### config.mk
export PLATFORM = ihp-sg13g2
export DESIGN_NAME = multicycle_ctrl
export DESIGN_NICKNAME = d
export VERILOG_FILES = /design/src/rtl/mc_pkg.sv /design/src/rtl/multicycle_ctrl_wait_cnt.sv /design/src/rtl/multicycle_ctrl.sv
export SDC_FILE = /design/constraint.sdc
export NUM_CORES = 1
export LEC_CHECK = 0
export ABC_AREA = 1
export BUFFER_PORTS_ARGS = -buffer_cell sg13g2_buf_2
export CORE_UTILIZATION = 45
export DETAILED_ROUTE_END_ITERATION = 10
export PLACE_DENSITY_LB_ADDON = 0.08
export SLEW_MARGIN = 5
export SYNTH_ARGS = -nofsm -noshare
export SYNTH_HDL_FRONTEND = slang
export SYNTH_SLANG_ARGS = --single-unit
### constraint.sdc
create_clock -name clk -period 1 [get_ports clk]
set_input_delay 0.15 -clock clk [delete_from_list [all_inputs] [get_ports clk]]
set_output_delay 0.15 -clock clk [all_outputs]
set_load 0.02 [all_outputs]
### src/rtl/mc_pkg.sv
// Shared definitions for the multicycle controller: state encoding,
// instruction-class bit positions and exception cause codes.
package mc_pkg;

   typedef enum logic [2:0] {
      S_FETCH  = 3'd0,
      S_DECODE = 3'd1,
      S_EXEC   = 3'd2,
      S_MEM    = 3'd3,
      S_MDU    = 3'd4,
      S_WB     = 3'd5,
      S_TRAP   = 3'd6
   } state_t;

   localparam int CLS_W      = 7;
   localparam int CLS_ALU    = 0;
   localparam int CLS_LOAD   = 1;
   localparam int CLS_STORE  = 2;
   localparam int CLS_BRANCH = 3;
   localparam int CLS_MDU    = 4;
   localparam int CLS_TRAP   = 5;
   localparam int CLS_ERET   = 6;

   localparam logic [CLS_W-1:0] OH_ALU    = 7'b1 << CLS_ALU;
   localparam logic [CLS_W-1:0] OH_LOAD   = 7'b1 << CLS_LOAD;
   localparam logic [CLS_W-1:0] OH_STORE  = 7'b1 << CLS_STORE;
   localparam logic [CLS_W-1:0] OH_BRANCH = 7'b1 << CLS_BRANCH;
   localparam logic [CLS_W-1:0] OH_MDU    = 7'b1 << CLS_MDU;
   localparam logic [CLS_W-1:0] OH_ERET   = 7'b1 << CLS_ERET;

   localparam logic [1:0] CAUSE_NONE = 2'b00;
   localparam logic [1:0] CAUSE_TRAP = 2'b01;
   localparam logic [1:0] CAUSE_ILL  = 2'b10;
   localparam logic [1:0] CAUSE_TMO  = 2'b11;

   function automatic logic is_onehot(input logic [CLS_W-1:0] c);
      return (c != '0) && ((c & (c - 7'd1)) == '0);
   endfunction

endpackage

### src/rtl/multicycle_ctrl_wait_cnt.sv
// Saturating wait counter shared by the memory-latency and MDU waits.
// Clear wins over enable; the count holds at all-ones instead of wrapping.
module wait_cnt #(
   parameter int W = 4
) (
   input  logic         clk,
   input  logic         rst,
   input  logic         clr,
   input  logic         en,
   output logic [W-1:0] cnt
);

   always_ff @(posedge clk or posedge rst) begin
      if (rst)                    cnt <= '0;
      else if (clr)               cnt <= '0;
      else if (en && cnt != '1)   cnt <= cnt + 1'b1;
   end

endmodule

### src/rtl/multicycle_ctrl.sv
// Multicycle instruction-sequencing controller: FETCH/DECODE/EXEC plus
// memory and MDU wait states and a one-cycle exception (TRAP) state.
module multicycle_ctrl
   import mc_pkg::*;
#(
   parameter int MEM_LAT = 1,
   parameter int MDU_TMO = 40
) (
   input  logic       clk,
   input  logic       rst,
   input  logic       run,
   input  logic [6:0] cls,
   input  logic       cond_ok,
   input  logic       mdu_busy,
   output logic       ir_we,
   output logic       pc_ena,
   output logic       r_we,
   output logic       d_e,
   output logic       d_we,
   output logic       mdu_start,
   output logic       exception,
   output logic       eret,
   output logic [1:0] cause,
   output logic [2:0] state
);

   localparam int CNT_MAX = (MEM_LAT > MDU_TMO) ? MEM_LAT : MDU_TMO;
   localparam int CW      = $clog2(CNT_MAX + 1);
   localparam logic [CW-1:0] MEM_LAST = CW'(MEM_LAT - 1);
   localparam logic [CW-1:0] TMO_CNT  = CW'(MDU_TMO);

   state_t            cur, nxt;
   logic [CLS_W-1:0]  cls_q;
   logic [1:0]        cause_q, cause_nxt;
   logic              cls_ld, cause_ld, cnt_clr, cnt_en;
   logic [CW-1:0]     cnt;

   wait_cnt #(.W(CW)) u_cnt (
      .clk (clk),
      .rst (rst),
      .clr (cnt_clr),
      .en  (cnt_en),
      .cnt (cnt)
   );

   always_ff @(posedge clk or posedge rst) begin
      if (rst) begin
         cur     <= S_FETCH;
         cls_q   <= '0;
         cause_q <= CAUSE_NONE;
      end else begin
         cur <= nxt;
         if (cls_ld)   cls_q   <= cls;
         if (cause_ld) cause_q <= cause_nxt;
      end
   end

   always_comb begin
      nxt       = cur;
      ir_we     = 1'b0;
      pc_ena    = 1'b0;
      r_we      = 1'b0;
      d_e       = 1'b0;
      d_we      = 1'b0;
      mdu_start = 1'b0;
      exception = 1'b0;
      eret      = 1'b0;
      cause     = CAUSE_NONE;
      cls_ld    = 1'b0;
      cause_ld  = 1'b0;
      cause_nxt = CAUSE_NONE;
      cnt_clr   = 1'b0;
      cnt_en    = 1'b0;
      case (cur)
         S_FETCH: begin
            // reset parks the FSM in FETCH; keep ir_we quiet until release
            if (run && !rst) begin
               ir_we = 1'b1;
               nxt   = S_DECODE;
            end
         end
         S_DECODE: begin
            cls_ld = 1'b1;
            if (!is_onehot(cls)) begin
               nxt       = S_TRAP;
               cause_ld  = 1'b1;
               cause_nxt = CAUSE_ILL;
            end else if (cls[CLS_TRAP]) begin
               if (cond_ok) begin
                  nxt       = S_TRAP;
                  cause_ld  = 1'b1;
                  cause_nxt = CAUSE_TRAP;
               end else begin
                  pc_ena = 1'b1;
                  nxt    = S_FETCH;
               end
            end else begin
               nxt = S_EXEC;
            end
         end
         S_EXEC: begin
            case (cls_q)
               OH_ALU: nxt = S_WB;
               OH_LOAD, OH_STORE: begin
                  cnt_clr = 1'b1;
                  nxt     = S_MEM;
               end
               OH_BRANCH: begin
                  pc_ena = 1'b1;
                  nxt    = S_FETCH;
               end
               OH_ERET: begin
                  eret   = 1'b1;
                  pc_ena = 1'b1;
                  nxt    = S_FETCH;
               end
               OH_MDU: begin
                  mdu_start = 1'b1;
                  cnt_clr   = 1'b1;
                  nxt       = S_MDU;
               end
               default: nxt = S_FETCH;
            endcase
         end
         S_MEM: begin
            d_e    = 1'b1;
            d_we   = cls_q[CLS_STORE];
            cnt_en = 1'b1;
            if (cnt == MEM_LAST) begin
               if (cls_q[CLS_STORE]) begin
                  pc_ena = 1'b1;
                  nxt    = S_FETCH;
               end else begin
                  nxt = S_WB;
               end
            end
         end
         S_MDU: begin
            cnt_en = 1'b1;
            // count 0 is the first MDU cycle, where busy is not yet meaningful
            if (cnt != '0) begin
               if (!mdu_busy) begin
                  pc_ena = 1'b1;
                  nxt    = S_FETCH;
               end else if (cnt >= TMO_CNT) begin
                  cause_ld  = 1'b1;
                  cause_nxt = CAUSE_TMO;
                  nxt       = S_TRAP;
               end
            end
         end
         S_WB: begin
            r_we   = 1'b1;
            pc_ena = 1'b1;
            nxt    = S_FETCH;
         end
         S_TRAP: begin
            exception = 1'b1;
            pc_ena    = 1'b1;
            cause     = cause_q;
            nxt       = S_FETCH;
         end
         default: nxt = S_FETCH;
      endcase
   end

   assign state = cur;

endmodule
==> results of run 1 <==
[layout make-up]
class                           count  area, um^2
Sequential cell                    18       887.2
Fill cell                         242        1444
Timing Repair Buffer               87       881.8
Inverter                           29       197.8
Clock buffer                        6       79.83
Clock inverter                      2       10.89
Multi-Input combinational cell    133        1332
[final timing paths]
kind                            cells past startpoint  slack (ns)  startpoint      endpoint
worst max-delay path                                8       -0.22    state[2]        pc_ena
worst min-delay path                                3        0.15      cls[6]      cls_q[6]
worst max register to register                     11       -0.20    state[2]  u_cnt.cnt[4]
worst min register to register                      2        0.29    cls_q[3]      cls_q[3]
max in group asynchronous                           3        0.49         rst    cause_q[0]
min in group asynchronous                           2        0.20         rst      cls_q[0]
[metal layers]
| layer | global-route usage, % | up-vias | share of wire (%) |
|---|---|---|---|
| Metal5 | 0 | - | 0 |
| Metal4 | 0 | 0 | 2.2 |
| Metal3 | 10.67 | 24 | 42 |
| Metal2 | 16.59 | 641 | 56 |
| Metal1 | - | 784 | - |
[power by group through the flow]
stage	Combinational [W]	Clock, W	Sequential (W)
after floorplan	0.00103	0	0.00167
after global placement	0.00158	0	0.00163
after detailed placement	0.00162	0	0.00164
after CTS	0.00180	0.000399	0.00162
after global routing	0.00245	0.000434	0.00165
final	0.00223	0.000388	0.00162
[synth_stat cells (4+ instances only)]
master    instances  area share [%]
nor3_1            6             2.4
inv_2             4             1.3
nand3_1          12             4.7
nor2b_2           4             2.2
a21oi_1           6             2.4
nand4_1           5             2.4
nor2_1           28             8.8
nor2_2            6             2.8
inv_1            24             5.7
nand2_1          23             7.3
nor4_1            4             1.9
dfrbpq_1         18              38
nor2b_1          10             3.9
nand2_2           8             3.8
o21ai_1          10             3.9
nor3_2            4             2.8
[state kept, by name, summed over array words and instances (netlist names)]
register	count
u_cnt.cnt	6
cls_q	7
state	3
cause_q	2
[per-stage QoR]
step	setup TNS (ns)	hold WS, ns	area [um^2]	cells
final	-2.386	0.1541	3389	275
after global routing	-3.865	0.1456	3389	275
after CTS	-1.347	0.1432	3114	271
after detailed placement	-0.3420	0.2820	2854	249
after global placement	-0.08662	0.2818	2854	249
after floorplan	-0.03373	0.2544	2312	181
[cell families after synthesis]
logic type | after synthesis
DFF | 18
and+or+nand+nor | 113
xor gates and xnor gates | 3
AOI/OAI and AO/OA | 16
muxes | 1
buffers and inverters | 30
[critical path, stage by stage, from the launching register on]
cell	delay [ns]
dfrbpq_2	0.21
buf_8	0.08
inv_8	0.03
nand3_1	0.13
nor2b_2	0.09
nor2b_1	0.14
nor4_2	0.07
nand2_1	0.04
buf_2	0.09
[timing repair]
action,CTS,global route
setup endpoints to repair,14,22
pin swaps,11,13
setup buffers,14,9
gates resized for setup,12,36
==> qor.csv, run 1 <==
stage,metric,value,unit
logic_synthesis,synthesized cell area,2297,um^2
pwr,Reg power frac,38.2,%
logic_synthesis,register area share after synthesis,38.39,%
logic_synthesis,Synth warnings,1,
run,number of max-cap violations,0,
pwr,Max VDD drop,13.78,mV
floorplan,n_taps,0,
cells_and_area,most frequent cells in the layout,"buf_1, buf_2, nand2_1",
pwr,clock share of power,9.1,%
pwr,Int Power,0.002769,W
cts,CTS H-tree depth,2,
sta,crit share post-route,122.3,%
sta,actual slew at the worst max-slew pin,0.2377,ns
floorplan,Initial Util,47.52,%
setup_path,Setup CP Type,reg2out,
floorplan,Site Rows,18,
sta,RSZ-0062 raised after global routing,true,
floorplan,Die Area,11330,um^2
cts,clock buffer depth,2,
logic_synthesis,Simple-Gate Fraction of Synth Area,44.55,%
cts,CTS tree,done,
floorplan,Die Y-Extent,106.4,um
drt,first-iteration detailed-routing DRC count,75,
drt,Via-to-Cell Ratio,5.269,
floorplan,Die Width,106.4,um
drt,routed length on Metal4,119,um
global_routing,number of global-route vias before repair,1506,
logic_synthesis,gate count of the mapped netlist,181,
global_routing,initial antenna violation count,0,
cts,Skew-Pair Late Insertion Delay,0.19,ns
sta,Final WS setup,-0.2232,ns
sta,Max-slew headroom,90.52,%
cts,Clock Sinks,18,
cells_and_area,Nets,286,
global_routing,global-route wire length before repair,8272,um
global_routing,largest net degree at the start of global routing,9,
drt,vias post-DR,1449,
drt,first-pass iteration count of the detailed router,4,
sta,fmax,817.6,MHz
cts,# hold bufs at CTS,0,
global_routing,GRT Overall Usage,6.640,%
sta,Period minus WS final,1.223,ns
cells_and_area,"commonest non-fill, non-tap cell in the layout",buf_1,
drt,DRT Wirelength,5338,um
cts,CTS Root Cell,buf_4,
cts,Clock Pin Slew Worst Setup and Hold Paths,0.05,ns
setup_path,Worst Path Max Fanout,6,
pwr,Net Sw Frac,34.80,%
floorplan,Core Area,4834,um^2
pwr,share of power burned in combinational logic,52.6,%
cells_and_area,# diodes,0,
logic_synthesis,largest family of logic cells by synthesized area,simple AND/OR/NAND/NOR gates,
global_routing,total gr overflow,0,
logic_synthesis,Mapped Nets,193,
placement,DP Worst Slack,-0.1191,ns
cells_and_area,Post-Route Utilization,70.12,%
drt,Post-DRT Antenna Nets,0,
placement,Port Buffers,24,
cts,TritonCTS Buffers,5,
run_status,violated checks,setup timing,
logic_synthesis,post-synthesis mux area share,0.7899,%
placement,DPL Wire Length,3810,um
drt,DRC errors left,0,
drt,DR WL Metal3,2247,um
sta,max-fanout violation count,0,
run_status,status,finished with violations,
drt,drt wl/cell,19.41,um
logic_synthesis,xor and xnor area share after synthesis,1.896,%
hold_path,worst hold-check path type,in2reg,
cells_and_area,share of layout cells above drive strength 1,37.09,%
pwr,Pwr Total,0.004247,W
pwr,NetSw,0.001478,W
sta,clk_skew,0.008274,ns
sta,Final Hold Fails,0,
drt,wl on Metal2,2971,um
logic_synthesis,post-synth cell types,23,
setup_path,CP Capture Type,output pin,
setup_path,CP Data Arrival Time,1.07,ns
logic_synthesis,Mapped Avg Cell Area,12.69,um^2
logic_synthesis,Compound-Gate Fraction of Synth Area,6.319,%
cells_and_area,P&R area growth vs syn,47.55,%
placement,GPL Wtd Cong,0.5018,
setup_path,WP data required,0.85,ns
sta,Final Max Tran Viols,0,
logic_synthesis,"FF+latch count, synth",18,
pwr,Lkg Pwr,115.5,nW
logic_synthesis,Post-synth top flop,dfrbpq_1,
pwr,PwrDens,1253,nW/um^2
floorplan,I/O pins,25,
sta,setup violators final,18,
setup_path,Startpoint Class,flip-flop,
Note: power is estimated with default switching activity, not from simulation.
==> inputs of run 2 (changes only) <==
--- a/config.mk
+++ b/config.mk
@@ -10,6 +10,7 @@
 export CORE_UTILIZATION = 45
 export DETAILED_ROUTE_END_ITERATION = 10
 export PLACE_DENSITY_LB_ADDON = 0.08
+export RECOVER_POWER = 100
 export SLEW_MARGIN = 5
 export SYNTH_ARGS = -nofsm -noshare
 export SYNTH_HDL_FRONTEND = slang
==> run 2 against run 1 <==
  * The run still ends with setup timing unresolved
  * Non-clock buffer count is the same
  * Total power is 0.23% lower
  * Sequential power about the same
  * Combinational power about the same
  * Maximum frequency increased by 0.12%
  * Die area stayed put
  * Utilization is 0.075 points lower
  * Worst setup slack improved by 0.0015 ns
  * Sequential cell count unchanged
  * Final cell count did not move
  * Wire length down 0.36%
  * Design area is 0.11% lower
  * Largest cell class unchanged
  * Highest routed layer is now Metal5
==> qor.csv, run 2 (synthesis gave the netlist of run 1 again) <==
stage,metric,value,unit
run_status,status,finished with violations,
run_status,violated checks,setup timing,
global_routing,number of global-route vias before repair,1506,
drt,Post-DRT Antenna Nets,0,
floorplan,Core Area,4834,um^2
setup_path,Setup CP Type,reg2out,
drt,DR WL Metal3,2222,um
floorplan,Site Rows,18,
cts,clock buffer depth,2,
pwr,Max VDD drop,13.79,mV
sta,clk_skew,0.008108,ns
sta,RSZ-0062 raised after global routing,true,
cells_and_area,most frequent cells in the layout,"buf_1, buf_2, inv_1, nand2_1, nor2_1",
cells_and_area,Post-Route Utilization,70.05,%
setup_path,CP Capture Type,output pin,
placement,GPL Wtd Cong,0.5018,
setup_path,"Largest stage delay, worst path",0.21,ns
sta,Period minus WS final,1.222,ns
setup_path,WP data required,0.85,ns
cells_and_area,"commonest non-fill, non-tap cell in the layout",buf_1,
floorplan,Initial Util,47.52,%
pwr,Lkg Pwr,115.3,nW
cells_and_area,P&R area growth vs syn,47.39,%
placement,Port Buffers,24,
cts,# hold bufs at CTS,0,
floorplan,Die Y-Extent,106.4,um
drt,first-iteration detailed-routing DRC count,74,
global_routing,initial antenna violation count,0,
cts,TritonCTS Buffers,5,
sta,Final Hold Fails,0,
run,number of max-cap violations,0,
sta,crit share post-route,122.2,%
floorplan,Die Width,106.4,um
sta,actual slew at the worst max-slew pin,0.2336,ns
sta,Max-slew headroom,90.68,%
cells_and_area,Nets,286,
cts,Skew-Pair Late Insertion Delay,0.19,ns
global_routing,global-route wire length before repair,8272,um
drt,DRT Wirelength,5319,um
cells_and_area,Post-Layout Cell Count,275,
sta,setup violators final,18,
drt,drt wl/cell,19.34,um
setup_path,CP cell instances,buf_8 > inv_8 > nand3_1 > nor2b_2 > nor2b_1 > nor4_2 > nand2_1 > buf_2,
floorplan,Die Area,11330,um^2
hold_path,Worst Hold Launch,cls[6],
sta,Final Max Tran Viols,0,
global_routing,largest net degree at the start of global routing,9,
cts,CTS Root Cell,buf_4,
drt,DRC errors left,0,
setup_path,Startpoint Class,flip-flop,
cells_and_area,number of flip-flops in the largest register,7,
placement,DPL Wire Length,3810,um
floorplan,I/O pins,25,
cells_and_area,fill cell count,243,
setup_path,CP max stage cell,dfrbpq_2,
drt,first-pass iteration count of the detailed router,4,
cells_and_area,share of layout cells above drive strength 1,36.36,%
hold_path,worst hold-check path type,in2reg,
cts,CTS H-tree depth,2,
sta,Final WS setup,-0.2216,ns
pwr,PwrDens,1251,nW/um^2
sta,fmax,818.6,MHz
cells_and_area,most flop-heavy register,cls_q,
setup_path,CP Data Arrival Time,1.07,ns
sta,max-fanout violation count,0,
setup_path,Crit. Startpoint,state[2],
floorplan,n_taps,0,
cts,CTS tree,done,
setup_path,FF-to-FF Start,state[2],
drt,routed length on Metal4,189,um
drt,wl on Metal2,2892,um
drt,vias post-DR,1463,
cts,Clock Pin Slew Worst Setup and Hold Paths,0.05,ns
global_routing,total gr overflow,0,
drt,Via-to-Cell Ratio,5.320,
setup_path,Worst Path Max Fanout,6,
placement,DP Cell Count,249,
cts,Clock Sinks,18,
global_routing,GRT Overall Usage,6.640,%
cells_and_area,# diodes,0,
[run 2: worst max-delay path: cells and delay by family (launching register included)]
| family | cells | cell delay, ns |
|---|---|---|
| buffers and inverters | 3 | 0.20 |
| DFF | 1 | 0.21 |
| and+or+nand+nor | 5 | 0.47 |
[run 2: per-layer routing]
| metal | global-route usage, % | part of all wire, % | vias to the layer above |
|---|---|---|---|
| Metal4 | 0 | 3.6 | 2 |
| Metal3 | 10.67 | 42 | 37 |
| Metal5 | 0 | 0.28 | - |
| Metal1 | - | - | 784 |
| Metal2 | 16.59 | 54 | 640 |
[run 2: cell type report]
type	instances	area, um^2	share of cell area [%]
Clock buffer	6	79.83	2.358
Sequential cell	18	887.2	26.21
Multi-Input combinational cell	133	1332	39.34
Timing Repair Buffer	87	880.0	25.99
Inverter	29	196.0	5.788
Clock inverter	2	10.89	0.3215
[run 2: timing repair]
| action | CTS | global route |
|---|---|---|
| hold endpoints to repair | 0 | 0 |
| setup buffers | 14 | 9 |
| endpoints found under the setup margin | 14 | 22 |
| pin swaps | 11 | 13 |
| gates resized for setup | 12 | 36 |
[run 2: path summary, 6_finish.rpt]
path	depth (start not counted)	endpoint	slack, ns
setup / recovery	8	pc_ena	-0.22
hold / removal	3	cls_q[6]	0.16
setup reg to reg	11	u_cnt.cnt[1]	-0.20
hold reg to reg	2	cls_q[3]	0.29
max in group asynchronous	3	cause_q[0]	0.42
min in group asynchronous	2	cls_q[0]	0.27
[run 2: per-stage QoR]
stage / instance area, um^2 / power [W] / worst slack (ns) / hold slack, ns / TNS [ns]
2_1_floorplan: 2312 / 0.002699 / -0.03373 / 0.2544 / -0.03373
3_3_place_gp: 2854 / 0.003214 / -0.05780 / 0.2818 / -0.08662
3_5_place_dp: 2854 / 0.003254 / -0.1191 / 0.2820 / -0.3420
4_1_cts: 3114 / 0.003823 / -0.1969 / 0.1432 / -1.347
5_1_grt: 3386 / 0.004530 / -0.3269 / 0.1456 / -3.857
6_report: 3386 / 0.004237 / -0.2216 / 0.1555 / -2.350
[run 2: where the power goes]
group | internal (W) | total (W) | switching [W]
logic | 0.00110 | 0.00223 | 0.00112
registers | 0.00146 | 0.00162 | 0.000162
clock network | 0.000201 | 0.000387 | 0.000185
total | 0.00277 | 0.00424 | 0.00147
==> inputs of run 3 (changes only) <==
--- a/config.mk
+++ b/config.mk
@@ -9,6 +9,7 @@
 export BUFFER_PORTS_ARGS = -buffer_cell sg13g2_buf_2
 export CORE_UTILIZATION = 45
 export DETAILED_ROUTE_END_ITERATION = 10
+export GPL_TIMING_DRIVEN = 0
 export PLACE_DENSITY_LB_ADDON = 0.08
 export RECOVER_POWER = 100
 export SLEW_MARGIN = 5
==> run 3 against run 2 <==
  * The run still ends with setup timing unresolved
  * Sequential power grew 4%
  * Total power shrank 7.2%
  * Highest routed layer is now Metal4
  * Utilization is 5.5 points lower
  * First-iteration DRC count is 6.8% higher
  * Design area decreased by 7.9%
  * Largest cell class unchanged
  * Register-to-register slack improved by 0.02 ns
  * Worst hold slack better by 0.0024 ns
==> qor.csv, run 3 (synthesis gave the netlist of run 1 again) <==
stage,metric,value,unit
run_status,status,finished with violations,
run_status,violated checks,setup timing,
setup_path,CP Capture Type,output pin,
cells_and_area,P&R area growth vs syn,35.78,%
sta,Final TNS setup,-2.021,ns
cells_and_area,most flop-heavy register,cls_q,
cts,CTS Root Cell,buf_4,
cts,Clock Sinks,18,
floorplan,Die Area,11330,um^2
floorplan,Core Area,4834,um^2
cts,CTS tree,done,
placement,area of placed instances,2566,um^2
global_routing,initial antenna violation count,0,
setup_path,CP Data Arrival Time,1.06,ns
drt,first-iteration detailed-routing DRC count,79,
setup_path,Critical Path Sink,pc_ena,
floorplan,Die Y-Extent,106.4,um
sta,Final Max Tran Viols,0,
cells_and_area,share of layout cells above drive strength 1,42.80,%
pwr,Lkg Pwr,123.3,nW
floorplan,Site Rows,18,
setup_path,"Largest stage delay, worst path",0.19,ns
global_routing,global-route wire length before repair,7552,um
drt,DRT Wirelength,4938,um
cts,clock buffer depth,2,
floorplan,I/O pins,25,
pwr,PwrDens,1260,nW/um^2
cells_and_area,Post-Route Utilization,64.53,%
drt,Post-DRT Antenna Nets,0,
sta,Max-slew headroom,90.71,%
cts,CTS H-tree depth,2,
cells_and_area,Sequential Area,896.3,um^2
sta,crit share post-route,120.9,%
setup_path,Setup CP Type,reg2out,
setup_path,Worst Path Max Fanout,7,
drt,DRC errors left,0,
sta,RSZ-0062 raised after global routing,true,
sta,max-fanout violation count,0,
sta,setup violators final,16,
cts,Skew-Pair Late Insertion Delay,0.19,ns
sta,fmax,827.4,MHz
drt,Via-to-Cell Ratio,5.376,
placement,DP Cell Count,210,
run,number of max-cap violations,0,
sta,clk_skew,0.005490,ns
global_routing,number of global-route vias before repair,1284,
hold_path,worst hold-check path type,in2reg,
setup_path,most frequent cell on the critical path,buf_2,
sta,Final WS setup,-0.2086,ns
drt,first-pass iteration count of the detailed router,4,
floorplan,Initial Util,47.52,%
cells_and_area,most frequent cells in the layout,"buf_1, buf_2, nand2_1, nor2_1, inv_1",
setup_path,Startpoint Class,flip-flop,
setup_path,CP cell instances,buf_8 > buf_1 > buf_2 > nor3_2 > nand3_1 > nand2_2 > nor4_2 > nand2_1 > buf_2,
global_routing,total gr overflow,0,
cells_and_area,# diodes,0,
placement,DPL Wire Length,3627,um
setup_path,Crit. Startpoint,state[0],
cells_and_area,fill cell count,274,
cells_and_area,Post-Layout Cell Count,250,
sta,actual slew at the worst max-slew pin,0.2330,ns
drt,vias post-DR,1344,
cts,TritonCTS Buffers,5,
floorplan,Die Width,106.4,um
placement,DP Worst Slack,-0.2993,ns
sta,Period minus WS final,1.209,ns
floorplan,n_taps,0,
cts,Clock Pin Slew Worst Setup and Hold Paths,0.04,ns
setup_path,CP max stage cell,dfrbpq_2,
setup_path,r2r worst-path depth,11,
setup_path,FF-to-FF Start,state[0],
placement,Port Buffers,24,
cells_and_area,area occupied by multi-input gates,1352,um^2
drt,drt wl/cell,19.75,um
cells_and_area,"commonest non-fill, non-tap cell in the layout",buf_1,
sta,Final Hold Fails,0,
global_routing,largest net degree at the start of global routing,9,
cts,# hold bufs at CTS,0,
cells_and_area,Nets,261,
pwr,Max VDD drop,13.48,mV
global_routing,GRT Overall Usage,6.114,%
cells_and_area,cell area after layout,3119,um^2
setup_path,R2R Setup Slk,-0.18,ns
setup_path,WP data required,0.85,ns
placement,GPL Wtd Cong,0.5013,
setup_path,Reg-to-Reg End,state[0],
cells_and_area,number of flip-flops in the largest register,7,
## run 3: changes by cell type in the layout (fill, tap and decap cells not counted), moves of 3 or more
cell      previous run  this run
buf_1               47        30
buf_8               12         5
inv_2                5        12
dfrbpq_1            15        10
dfrbpq_2             3         8
inv_1               22        17
nor2b_1              7         4
nor2b_2              7        10
## run 3: layer usage
layer   wire (um)  vias to the layer above  GRT usage [%]
Metal3       2201                       30          9.619
Metal5          0                        -              0
Metal2       2586                      580          15.54
Metal1          -                      734              -
Metal4        150                        0              0
## run 3: timing repair
| action | CTS | global route |
|---|---|---|
| pin swaps | 14 | 14 |
| resized for setup | 18 | 36 |
| setup buffers | 15 | 19 |
| endpoints found under the hold margin | 0 | 0 |
| endpoints found under the setup margin | 25 | 24 |
## run 3: layout make-up
| cell class | count | share of cell area, % |
|---|---|---|
| plain buffers | 1 | 0.2327 |
| repair buffers | 61 | 18.44 |
| clock inverters | 2 | 0.3490 |
| inverters | 29 | 6.341 |
| clock buffers | 6 | 2.560 |
| multi-input cells | 133 | 43.34 |
| flip-flops and latches | 18 | 28.74 |
## run 3: metrics by stage
stage / hold slack [ns] / power, W
CTS: 0.1487 / 0.003653
global placement: 0.2811 / 0.003016
global route: 0.1489 / 0.004184
detailed placement: 0.2888 / 0.003090
floorplan: 0.2544 / 0.002699
finish: 0.1579 / 0.003930
## run 3: worst max-delay path, delay by kind of cell (launching register included)
| family | cells | cell delay (ns) |
|---|---|---|
| AND/OR/NAND/NOR | 5 | 0.35 |
| buffers and inverters | 4 | 0.33 |
| flip-flops | 1 | 0.19 |
## run 3: worst min-delay path by stage
stage                          start          to  slack, ns  depth (start not counted)
after detailed placement    cls_q[3]    cls_q[3]       0.29                          2
final                         cls[0]    cls_q[0]       0.16                          3
after floorplan               cls[5]    cls_q[5]       0.25                          2
after global placement    cause_q[0]  cause_q[0]       0.28                          2
after global routing          cls[0]    cls_q[0]       0.15                          3
after CTS                     cls[0]    cls_q[0]       0.15                          3
## run 3: power breakdown
| part | switching (W) | internal (W) |
|---|---|---|
| combinational | 0.00102 | 0.000853 |
| sequential | 0.000197 | 0.00148 |
| clock | 0.000180 | 0.000201 |
